`src/rtl/uart_int_status.sv`:
```
// uart_int_status: sticky W1C interrupt status, enable gating into pending bits,
// and a registered IRQ line that enforces a minimum low gap after each deassert.
module uart_int_status #(
  parameter int unsigned        NUM_SRC   = 5,
  parameter logic [NUM_SRC-1:0] EDGE_MASK = '1,
  parameter int unsigned        IRQ_GAP   = 4
) (
  input  logic               clk,
  input  logic               rst,
  input  logic [NUM_SRC-1:0] evt_i,
  input  logic [NUM_SRC-1:0] int_en,
  input  logic               clr_we,
  input  logic [NUM_SRC-1:0] clr_data,
  output logic [NUM_SRC-1:0] sts_o,
  output logic [NUM_SRC-1:0] pend_o,
  output logic               irq_o
);
  typedef enum logic [1:0] {IDLE, ASSERT, GAP} state_e;
  localparam logic [3:0] GAP_N = 4'(IRQ_GAP);
  state_e             state_q, state_d;
  logic [NUM_SRC-1:0] evt_q, sts_q, sts_d, set, clr;
  logic [3:0]         cnt_q, cnt_d;
  logic               irq_q, irq_d;
  // set wins over clear so an event coinciding with a W1C is never lost
  always_comb begin
    set   = (EDGE_MASK & evt_i & ~evt_q) | (~EDGE_MASK & evt_i);
    clr   = clr_we ? clr_data : '0;
    sts_d = (sts_q & ~clr) | set;
  end
  assign sts_o  = sts_q;
  assign pend_o = sts_q & int_en;
  assign irq_o  = irq_q;
  always_comb begin
    state_d = state_q;
    cnt_d   = cnt_q;
    case (state_q)
      IDLE:    state_d = |pend_o ? ASSERT : IDLE;
      ASSERT: begin
        if (~|pend_o) begin
          state_d = (GAP_N == 4'd0) ? IDLE : GAP;
          cnt_d   = GAP_N;
        end
      end
      GAP: begin
        cnt_d   = cnt_q - 4'd1;
        state_d = (cnt_q == 4'd1) ? IDLE : GAP;
      end
      default: state_d = IDLE;
    endcase
    irq_d = (state_d == ASSERT);
  end
  always_ff @(posedge clk or posedge rst) begin
    if (rst) begin
      evt_q   <= '0;
      sts_q   <= '0;
      state_q <= IDLE;
      cnt_q   <= '0;
      irq_q   <= 1'b0;
    end else begin
      evt_q   <= evt_i;
      sts_q   <= sts_d;
      state_q <= state_d;
      cnt_q   <= cnt_d;
      irq_q   <= irq_d;
    end
  end
endmodule

```
`config.mk`:
```
export PLATFORM = ihp-sg13g2
export DESIGN_NAME = uart_int_status
export DESIGN_NICKNAME = d
export VERILOG_FILES = /design/src/rtl/uart_int_status.sv
export SDC_FILE = /design/constraint.sdc
export NUM_CORES = 1
export LEC_CHECK = 0
export ABC_AREA = 1
export BUFFER_PORTS_ARGS = -buffer_cell sg13g2_buf_2
export CAP_MARGIN = 25
export CORE_AREA = 18 18 81 84
export CTS_BUF_LIST = sg13g2_buf_8
export CTS_CLUSTER_SIZE = 5
export DETAILED_ROUTE_END_ITERATION = 8
export DIE_AREA = 0 0 99 102
export HOLD_SLACK_MARGIN = 0.03
export SETUP_SLACK_MARGIN = 0.15
export SLEW_MARGIN = 20
export SYNTH_ARGS = -nofsm -noshare
export SYNTH_HDL_FRONTEND = slang
export SYNTH_SLANG_ARGS = --single-unit
```
`constraint.sdc`:
```
create_clock -name clk -period 0.9 [get_ports clk]
set_clock_uncertainty 0.05 [all_clocks]
set_input_delay 0.045 -clock clk [delete_from_list [all_inputs] [get_ports clk]]
set_output_delay 0.045 -clock clk [all_outputs]
set_load 0.005 [all_outputs]
```
Word-level counts from Yosys, hierarchy flattened
Index checks and enable logic that the tools add are counted.
{"block": "totals", "reg_bits": 17, "out_inout_bits": 11, "elab_cells": 28}
{"block": "classes", "n_addsub": 1, "n_eq_ne": 5, "mux": 7, "bitwise_logic": 6, "n_reduce_logical": 4}
{"operator": "5-bit bitwise AND", "n": 3}
{"operator": "5-bit NOT", "n": 2}
{"operator": "4-bit one-hot mux with 2 select lines", "n": 1}
{"operator": "2-bit one-hot mux with 3 select lines", "n": 1}
{"operator": "5-bit 2-to-1 mux", "n": 1}
{"operator": "5-bit bitwise OR", "n": 1}
{"operator": "5-bit OR reduction", "n": 1}
{"operator": "2-bit by 1-bit == test with 1-bit output (second input constant)", "n": 2}
{"operator": "4-bit by 1-bit == test with 1-bit output (second input constant)", "n": 1}
{"operator": "2-bit 2-to-1 mux", "n": 2}
{"operator": "4-bit 2-to-1 mux", "n": 1}
{"operator": "4-bit by 1-bit subtractor with 4-bit output (second input constant)", "n": 1}
{"operator": "2-bit == test (second input constant)", "n": 1}
{"operator": "2-bit logical NOT", "n": 1}
{"operator": "2-bit inequality test (second input constant)", "n": 1}
{"operator": "2-bit AND reduction", "n": 1}
{"operator": "2-bit nonzero test", "n": 1}
{"operator": "1-bit 2-to-1 mux", "n": 1}

Depth between registers and ports, before layout
Gate-level depths: netlist of run 1.
{"block": "depth", "ltp_word": 5, "mapped_depth": 6, "ltp_nobuf": 6}

Worst setup path after synthesis of run 1
No wires, ideal clock.
{"block": "synth_timing", "path_type": "reg-to-reg", "start": "reg sts_q[3], in the netlist sts_o[3]", "end": "reg cnt_q[0]", "arrival_ps": 556, "required_ps": 730, "path_slack_ps": 173, "path_stages_with_launch": 7, "n_path_buf": 0, "period_less_slack_ps": 727, "path_cell_list": "dfrbpq_1 -> nand2_2 -> nand2_2 -> nor2b_2 -> nand3_1 -> nand3_1 -> nand2_1"}
{"block": "synth_via", "elab_chain_cells": 4}
{"element": "from (decl)", "line": "21", "source": "logic [NUM_SRC-1:0] evt_q, sts_q, sts_d, set, clr;"}
{"element": "from (signal assigned)", "line": "61", "source": "sts_q <= sts_d;"}
{"element": "5-bit bitwise AND", "line": "31", "source": "assign pend_o = sts_q & int_en;"}
{"element": "5-bit OR reduction", "line": "39", "source": "if (~|pend_o) begin"}
{"element": "2-bit inequality test (no source line)"}
{"element": "2-bit AND reduction (no source line)"}
{"element": "to (signal assigned)", "line": "63", "source": "cnt_q <= cnt_d;"}
{"element": "to (decl)", "line": "22", "source": "logic [3:0] cnt_q, cnt_d;"}
No other way between the ends.
A chain may end at the register's enable or synchronous reset.

Final worst setup path of run 1
{"block": "layout_timing", "start": "reg sts_q[1], in the netlist sts_o[1]", "end": "reg cnt_q[0]"}
Same word-level chain as after synthesis.

==> results of run 1 <==
-- timing repair --
action / CTS / global route
pin swaps: 2 / 0
hold buffers: 5 / 0
setup endpoints to repair: 5 / 5
endpoints found under the hold margin: 7 / 0
resized for setup: 4 / 2
setup buffers: 4 / 1
-- flip-flops by register name (all words and copies together), names as in the netlist --
| name | count |
|---|---|
| cnt_q | 4 |
| state_q | 2 |
| evt_q | 5 |
| sts_o | 5 |
-- power breakdown --
part	internal (mW)	switching, mW
clock network	0.407	0.179
logic	0.169	0.171
registers	1.15	0.0718
total	1.73	0.422
-- cell usage after synthesis, drive strengths merged --
cell type,count
inv,23
dfrbpq,16
nand2,14
o21ai,12
nand3,6
a21oi,2
nor2,2
a21o,1
a22oi,1
nor2b,1
xnor2,1
-- cell type report --
cell class / instances / area (sq um) / share of cell area
multi-input combinational: 40 / 374 / 0.207
inverter: 23 / 129 / 0.0713
sequential: 16 / 791 / 0.438
clock buffer: 5 / 118 / 0.0653
timing repair buffer: 40 / 396 / 0.219
-- per-layer routing --
metal | global-route usage | vias to the layer above | share of wire
Metal1 | - | 345 | -
Metal2 | 0.0954 | 260 | 0.52
Metal3 | 0.0595 | 6 | 0.47
Metal4 | 0 | 0 | 0.010
Metal5 | 0 | - | 0
-- cells by family after synthesis --
kind of cell	synth area share
AND/OR/NAND/NOR	0.160
buffers and inverters	0.0992
AO/OA/AOI/OAI	0.118
flip-flops	0.612
XOR/XNOR	0.0113
-- critical path: stages (launching register included) --
cell and delay [ps]:
dfrbpq_1 190, nand2_2 40, nor2b_2 110, nand3_1 80
buf_4 100, nand3_1 40, nand2_1 40
-- path summary, 6_finish.rpt --
check                                   start              endpoint  slack (ps)  cells past startpoint
min                               clr_data[4]    sts_o[4]$_DFF_PP0_          90                      4
min reg2reg                evt_q[1]$_DFF_PP0_    sts_o[1]$_DFF_PP0_         200                      1
max reg2reg                sts_o[1]$_DFF_PP0_  cnt_q[0]$_DFFE_PP0P_         130                      6
max in group asynchronous                 rst  cnt_q[2]$_DFFE_PP0P_         450                      3
max                        sts_o[1]$_DFF_PP0_  cnt_q[0]$_DFFE_PP0P_         130                      6
min in group asynchronous                 rst    sts_o[2]$_DFF_PP0_         110                      2
-- metrics by stage --
step | setup WS, ps | cells | total power [mW] | util | area, sq um
6_report | 132 | 124 | 2.15 | 0.451 | 1810
5_1_grt | 66.9 | 124 | 2.26 | 0.451 | 1810
4_1_cts | 137 | 123 | 2.16 | 0.448 | 1800
3_5_place_dp | 56.3 | 109 | 1.53 | 0.387 | 1550
3_3_place_gp | 83.4 | 109 | 1.52 | 0.387 | 1550
2_1_floorplan | 173 | 79 | 1.40 | - | 1280
==> metrics.yaml, run 1 <==
sta:
  slew_headroom: 0.931
  period_share: 0.853
  setup_viol: 0
  setup-tns-final_ps: 0
  drv_fanout: 0
  layout_min_cycle_time_ps: 768
  slew_violations: 0
  fmaxAchievable_mhz: 1300
  timing.hold.ws_ps: 94.6
  rsz0062_at_grt: "yes"
  tightest_slew_ps: 173
  hold_viol: 0
grt:
  antenna_found_initial: 0
  grt_max_degree: 9
  gr-total-overflow: 0
  grt_first_pass_wirelength_um: 3910
  grt_pass1_vias: 631
  grt.total_usage: 0.0379
routing:
  wirelength_um: 2450
  wl_metal4_um: 25
  drcViolationCount: 0
  wl_metal3_um: 1150
  drt-pass1-iter-count: 4
  drtIter0Drc: 35
  drtAntennaViolNets: 0
  wl_per_cell_um: 19.8
  metal2Wirelength_um: 1270
  vias_per_cell: 4.93
  vias: 611
power:
  power_density_mw_per_mm2: 1190
  total_leakage_power_nw: 151
  ir_drop_uv: 8750
place:
  dp_hpwl_um: 1940
  place_congestion: 0.515
  io_buffer_count: 28
finish:
  finalNetCount: 144
  fillers: 242
  drive_gt1_frac: 0.395
  final_cell_mix: "buf_2 (29), inv_1 (21), o21ai_1 (12), dfrbpq_1 (12)"
  final_common_cell: "buf_2"
  diodes: 0
  area_growth_pct: 41.1
run:
  maxCapViolCount: 0
synthesis:
  ys_types: 13
  yosys_warnings: 1
  synth.largest_area_cell: "dfrbpq_1"
  ys_ff_latch: 16
  syn-cell-area_sq_mm: 0.00128
  syn_inst: 79
  synth_top_area_frac: 0.612
  avgSynthCellArea_sq_um: 16.2
  synth_fp_nets: 97
  yosysSeqAreaShare: 0.612
  synth_area_leaders: "dfrbpq_1 (61%), inv_1 (9.3%), o21ai_1 (8.5%)"
clock_network:
  cts-root-buf: "buf_8"
  clk_latency_ps: 140
  numCtsBuffers: 5
  clkTransAtPathRegs_ps: 20
  htree_levels: 2
  clock-sinks: 16
  cts_tree: "done"
  clk_path_buf_depth: 2
floorplan:
  dieWidth_um: 99
  start_util: 0.319
  num_rows: 17
  num_tap_cells: 0
  num_io_pins: 29
  core_sq_mm: 0.00401
  fp.dieH_um: 102
  die_area_sq_mm: 0.0101
min_path:
  hold_class: "input pin to flop"
critical_path:
  required_ps: 870
  cp-start-kind: "flop"
  crit_type: "flop to flop"
  cp-end-kind: "flop"
  arrival_ps: 740
  crit_fanout: 5
outcome:
  status: "completed"
No activity file was read; power rests on OpenSTA's default activity.
==> run 2: changes to the inputs <==
--- a/config.mk
+++ b/config.mk
@@ -5,7 +5,7 @@
 export SDC_FILE = /design/constraint.sdc
 export NUM_CORES = 1
 export LEC_CHECK = 0
-export ABC_AREA = 1
+export ABC_AREA = 0
 export BUFFER_PORTS_ARGS = -buffer_cell sg13g2_buf_2
 export CAP_MARGIN = 25
 export CORE_AREA = 18 18 81 84
@@ -19,3 +19,4 @@
 export SYNTH_ARGS = -nofsm -noshare
 export SYNTH_HDL_FRONTEND = slang
 export SYNTH_SLANG_ARGS = --single-unit
+export TNS_END_PERCENT = 20
==> run 2 against run 1 <==
  * Sequential power about the same
  * Critical path depth is 2 lower
  * Flip-flop and latch count stayed put
  * Register-to-register slack worse by 40 ps
  * Clock power about the same
  * Count of clock-buffer cells in the layout is the same
  * Wire length up 5.6%
  * Non-clock buffer count increased by 3
  * Largest power group unchanged
==> metrics.yaml, run 2 <==
min_path:
  min_from: "clr_data[3]"
  whs_path_depth: 4
  min_to: "sts_o[3]$_DFF_PP0_"
  hold_class: "input pin to flop"
power:
  p_switching_mw: 0.380
  switching_share: 0.185
  p_clk_frac: 0.287
  p_int_mw: 1.67
  total_leakage_power_nw: 150
  ir_drop_uv: 7320
  power_density_mw_per_mm2: 1150
  power_mw: 2.05
  combinationalPowerShare: 0.130
  p_seq_frac: 0.583
finish:
  final_cell_mix: "buf_2 (29), inv_1 (14), dfrbpq_1 (11)"
  finalNetCount: 136
  diodes: 0
  final_common_cell: "buf_2"
  utilization: 0.443
  area_growth_pct: 44.6
  drive_gt1_frac: 0.362
clock_network:
  clk_path_buf_depth: 2
  htree_levels: 2
  clk_latency_ps: 140
  numCtsBuffers: 5
  cts-root-buf: "buf_8"
  clkTransAtPathRegs_ps: 20
  clock-sinks: 16
  cts_tree: "done"
floorplan:
  core_sq_mm: 0.00401
  dieWidth_um: 99
  num_tap_cells: 0
  start_util: 0.306
  die_area_sq_mm: 0.0101
  fp.dieH_um: 102
  num_io_pins: 29
  num_rows: 17
critical_path:
  worstReg2RegEnd: "cnt_q[1]$_DFFE_PP0P_"
  critical-path-max-stage-delay_ps: 180
  required_ps: 850
  r2r_cells: 4
  crit_slowest_cell: "dfrbpq_2"
  regToRegSetupSlack_ps: 90
  cp-end-kind: "flop"
  crit_type: "flop to flop"
  crit_fanout: 3
  crit_chain: "a22oi_1, nand3_1, o21ai_1, a221oi_1"
  arrival_ps: 760
  r2r_start: "sts_o[0]$_DFF_PP0_"
  cp-start-kind: "flop"
synthesis:
  syn-cell-area_sq_mm: 0.00123
  synth.most_common_cell: "dfrbpq_1"
  synth_comb_area_leader: "simple AND/OR/NAND/NOR gates"
  synth_top_area_frac: 0.638
  ys_types: 17
  syn_inst: 68
  ys_ff_latch: 16
  synth_area_leaders: "dfrbpq_1 (64%), inv_1 (6.2%), a22oi_1 (6.2%)"
  synth_xor_area_frac: 0
  synthFlopType: "dfrbpq_1"
  synth_fp_nets: 86
  yosys_warnings: 1
  yosys.area_share.simple: 0.182
  synth.largest_area_cell: "dfrbpq_1"
  synth_mux_area_frac: 0
  ys_top_cells_by_count: "dfrbpq_1 (16), inv_1 (14), a22oi_1 (7)"
  avgSynthCellArea_sq_um: 18.1
  yosysSeqAreaShare: 0.638
  synth_compound_area_frac: 0.118
routing:
  wl_metal3_um: 1120
  drcViolationCount: 0
  metal2Wirelength_um: 1400
  drtAntennaViolNets: 0
  drt-pass1-iter-count: 4
  wirelength_um: 2590
  wl_per_cell_um: 22.3
  highest_layer: "Metal4"
  vias_per_cell: 5.34
  drtIter0Drc: 36
  vias: 620
  wl_metal4_um: 61
sta:
  slew_violations: 0
  period_share: 0.896
  slew_headroom: 0.927
  rsz0062_at_grt: "yes"
  drv_fanout: 0
  layout_min_cycle_time_ps: 807
  hold_viol: 0
  setup_viol: 0
  timing.hold.ws_ps: 88.1
  setup-tns-final_ps: 0
  fmaxAchievable_mhz: 1240
  setup_slack_ps: 93.3
  tightest_slew_ps: 182
place:
  io_buffer_count: 28
  place_congestion: 0.533
  dp_hpwl_um: 1980
  pre_cts_ws_ps: 75.5
grt:
  grt_pass1_vias: 630
  grt_max_degree: 9
  gr-total-overflow: 0
  grt.total_usage: 0.0397
  antenna_found_initial: 0
  grt_first_pass_wirelength_um: 4140
run:
  maxCapViolCount: 0
outcome:
  status: "completed"
## run 2: cell count changes in the layout (fill, tap and decap cells not counted), sizes merged, moves of 3 or more
cell,delta
a22oi,+6
and2,+4
buf,+3
inv,-9
nand2,-8
nand3,-4
nor3,+3
o21ai,-9
## run 2: critical path: cells and delay by family, from the launching register on
kind | cells | cell delay [ps]
AOI/OAI and AO/OA | 3 | 320
and+or+nand+nor | 1 | 130
DFF | 1 | 180
## run 2: layer usage
metal,global-route usage,up-vias
Metal5,0,-
Metal4,0,0
Metal3,0.0647,12
Metal2,0.0973,265
Metal1,-,343
## run 2: what timing repair did
| item | CTS | global route |
|---|---|---|
| pin swaps | 5 | 6 |
| resized for setup | 2 | 4 |
| hold buffers | 5 | 0 |
| setup endpoints to repair | 5 | 6 |
| setup buffers | 2 | 5 |
| endpoints found under the hold margin | 5 | 0 |
## run 2: power by group through the flow
stage | Clock [mW] | Sequential, mW | Combinational (mW)
after floorplan | 0 | 1.17 | 0.129
after global placement | 0 | 1.19 | 0.229
after detailed placement | 0 | 1.19 | 0.233
after CTS | 0.598 | 1.19 | 0.253
after global routing | 0.626 | 1.21 | 0.303
final | 0.588 | 1.20 | 0.267
## run 2: how the worst max path moves through the flow
stage                          from                    to
3_5_place_dp     sts_o[0]$_DFF_PP0_  cnt_q[1]$_DFFE_PP0P_
2_1_floorplan  state_q[0]$_DFF_PP0_  cnt_q[3]$_DFFE_PP0P_
5_1_grt          sts_o[0]$_DFF_PP0_  cnt_q[1]$_DFFE_PP0P_
6_report         sts_o[0]$_DFF_PP0_  cnt_q[1]$_DFFE_PP0P_
4_1_cts          sts_o[1]$_DFF_PP0_  cnt_q[1]$_DFFE_PP0P_
3_3_place_gp     sts_o[0]$_DFF_PP0_  cnt_q[1]$_DFFE_PP0P_
## run 2: logic make-up (layout without fill, tap and decap cells)
kind of cell	count (synthesis)	count (layout)
and+or+nand+nor	24	24
buffers and inverters	14	62
DFF	16	16
AOI/OAI and AO/OA	14	14
## run 2: area by class of cell
type                       count  area, sq um
inverter                      14         76.2
clock buffer                   5          118
timing repair buffer          43          410
fill                         252         2230
sequential                    16          793
multi-input combinational     38          379
## run 2: per-stage QoR
stage / std cells / area (sq um)
global route: 116 / 1780
detailed placement: 99 / 1510
finish: 116 / 1780
global placement: 99 / 1510
floorplan: 68 / 1230
CTS: 111 / 1730
==> run 3: changes to the inputs <==
--- a/config.mk
+++ b/config.mk
@@ -8,11 +8,11 @@
 export ABC_AREA = 0
 export BUFFER_PORTS_ARGS = -buffer_cell sg13g2_buf_2
 export CAP_MARGIN = 25
-export CORE_AREA = 18 18 81 84
+export CORE_UTILIZATION = 28
 export CTS_BUF_LIST = sg13g2_buf_8
 export CTS_CLUSTER_SIZE = 5
 export DETAILED_ROUTE_END_ITERATION = 8
-export DIE_AREA = 0 0 99 102
+export GPL_TIMING_DRIVEN = 0
 export HOLD_SLACK_MARGIN = 0.03
 export SETUP_SLACK_MARGIN = 0.15
 export SLEW_MARGIN = 20
==> run 3 against run 2 <==
  * Cell count increased by 0.86%
  * Maximum frequency decreased by 3.7%
  * Via count decreased by 2.7%
  * Non-clock buffer count increased by 1
  * Hold slack improved by 4.7 ps
  * Sequential power about the same
  * Global-route usage decreased by 0.11 points
  * Final area decreased by 0.10%
  * Die area increased by 1.5%
  * Setup slack got worse by 31 ps
  * Count of clock-buffer cells in the layout unchanged
==> metrics.yaml, run 3 (synthesized netlist as in run 2, its figures left out) <==
critical_path:
  arrival_ps: 810
  cp_num_buf_inv: 2
  crit_slowest_cell: "dfrbpq_2"
  cp-startpoint: "sts_o[0]$_DFF_PP0_"
  r2r_start: "sts_o[0]$_DFF_PP0_"
  cp_num_cells: 5
  critical-path-max-stage-delay_ps: 180
  regToRegSetupSlack_ps: 60
  cp-end-kind: "flop"
  crit_fanout: 3
  worstReg2RegEnd: "state_q[0]$_DFF_PP0_"
  r2r_cells: 5
  path_delay_family: "simple AND/OR/NAND/NOR gates"
  cp-start-kind: "flop"
  crit_type: "flop to flop"
  required_ps: 870
  worst_path_most_repeated_cell: "buf_1"
  crit_chain: "a22oi_1, nand3_1, buf_1, buf_1, nor2b_1"
sta:
  timing.hold.ws_ps: 92.8
  slew_violations: 0
  setup_slack_ps: 62.7
  drv_fanout: 0
  fmaxAchievable_mhz: 1190
  tightest_slew_ps: 222
  setup-tns-final_ps: 0
  rsz0062_at_grt: "yes"
  layout_min_cycle_time_ps: 837
  hold_viol: 0
  period_share: 0.930
  setup_viol: 0
  slew_headroom: 0.911
min_path:
  min_from: "clr_data[1]"
  min_to: "sts_o[1]$_DFF_PP0_"
  whs_path_depth: 4
  hold_class: "input pin to flop"
power:
  ir_drop_uv: 11500
  combinationalPowerShare: 0.130
  power_density_mw_per_mm2: 1150
  p_clk_frac: 0.288
  total_leakage_power_nw: 164
  p_switching_mw: 0.378
  switching_share: 0.185
  p_seq_frac: 0.583
  p_int_mw: 1.67
floorplan:
  core_sq_mm: 0.00423
  num_tap_cells: 0
  die_area_sq_mm: 0.0102
  start_util: 0.291
  fp.dieH_um: 101
  num_rows: 17
  num_io_pins: 29
  dieWidth_um: 101
routing:
  drtIter0Drc: 98
  wl_per_cell_um: 21.7
  wl_metal3_um: 1020
  vias: 603
  wl_metal4_um: 36
  drt-pass1-iter-count: 4
  drtAntennaViolNets: 0
  wirelength_um: 2540
  vias_per_cell: 5.15
  drcViolationCount: 0
  metal2Wirelength_um: 1480
clock_network:
  htree_levels: 2
  clkTransAtPathRegs_ps: 20
  numCtsBuffers: 5
  clock-sinks: 16
  cts-root-buf: "buf_8"
  clk_latency_ps: 140
  clk_path_buf_depth: 2
  cts_tree: "done"
grt:
  grt_max_degree: 9
  antenna_found_initial: 0
  grt.total_usage: 0.0386
  gr-total-overflow: 0
  grt_first_pass_wirelength_um: 4100
  grt_pass1_vias: 645
place:
  place_congestion: 0.530
  dp_hpwl_um: 1920
  pre_cts_ws_ps: 50.1
  io_buffer_count: 28
finish:
  utilization: 0.420
  diodes: 0
  final_common_cell: "buf_2"
  drive_gt1_frac: 0.342
  final_cell_mix: "buf_2 (28), inv_1 (14), dfrbpq_1 (11), buf_1 (11), a22oi_1 (7)"
  area_growth_pct: 44.5
  finalNetCount: 137
run:
  maxCapViolCount: 0
outcome:
  status: "completed"
run 3: area by class of cell:
cell class                 instances  area [sq um]
fill                             264          2450
inverter                          14          76.2
timing repair buffer              44           415
sequential                        16           793
clock buffer                       5           118
multi-input combinational         38           372
run 3: metrics by stage:
stage	cell area, sq um	instances	power [mW]
global route	1770	117	2.13
CTS	1740	113	2.04
finish	1770	117	2.05
floorplan	1230	68	1.30
detailed placement	1500	98	1.42
global placement	1490	96	1.41
run 3: power groups by stage:
stage	sequential [mW]	combinational [mW]	clock, mW
3_5_place_dp	1.19	0.224	0
6_report	1.19	0.265	0.589
5_1_grt	1.21	0.299	0.624
2_1_floorplan	1.17	0.129	0
3_3_place_gp	1.19	0.220	0
4_1_cts	1.19	0.258	0.597
run 3: per-layer routing:
layer	vias up	GRT usage	share of wire
Metal1	343	-	-
Metal2	254	0.105	0.58
Metal3	6	0.0560	0.40
Metal4	0	0	0.014
Metal5	-	0	0
run 3: how the worst max path moves through the flow:
stage	end	slack, ps
after floorplan	cnt_q[3]$_DFFE_PP0P_	150
after global placement	cnt_q[1]$_DFFE_PP0P_	60
after detailed placement	cnt_q[1]$_DFFE_PP0P_	50
after CTS	cnt_q[1]$_DFFE_PP0P_	70
after global routing	cnt_q[1]$_DFFE_PP0P_	-3
final	state_q[0]$_DFF_PP0_	60
run 3: worst reg2reg max path: stages, from the launching register on:
cell and delay (ps):
dfrbpq_2 180, a22oi_1 150, nand3_1 140, buf_1 90, buf_1 60, nor2b_1 60
run 3: repair_timing:
item / in CTS / in global routing
gates resized for setup: 4 / 1
pin swaps: 7 / 4
setup endpoints to repair: 6 / 6
hold buffers: 5 / 0
setup buffers: 5 / 4
hold endpoints to repair: 5 / 0
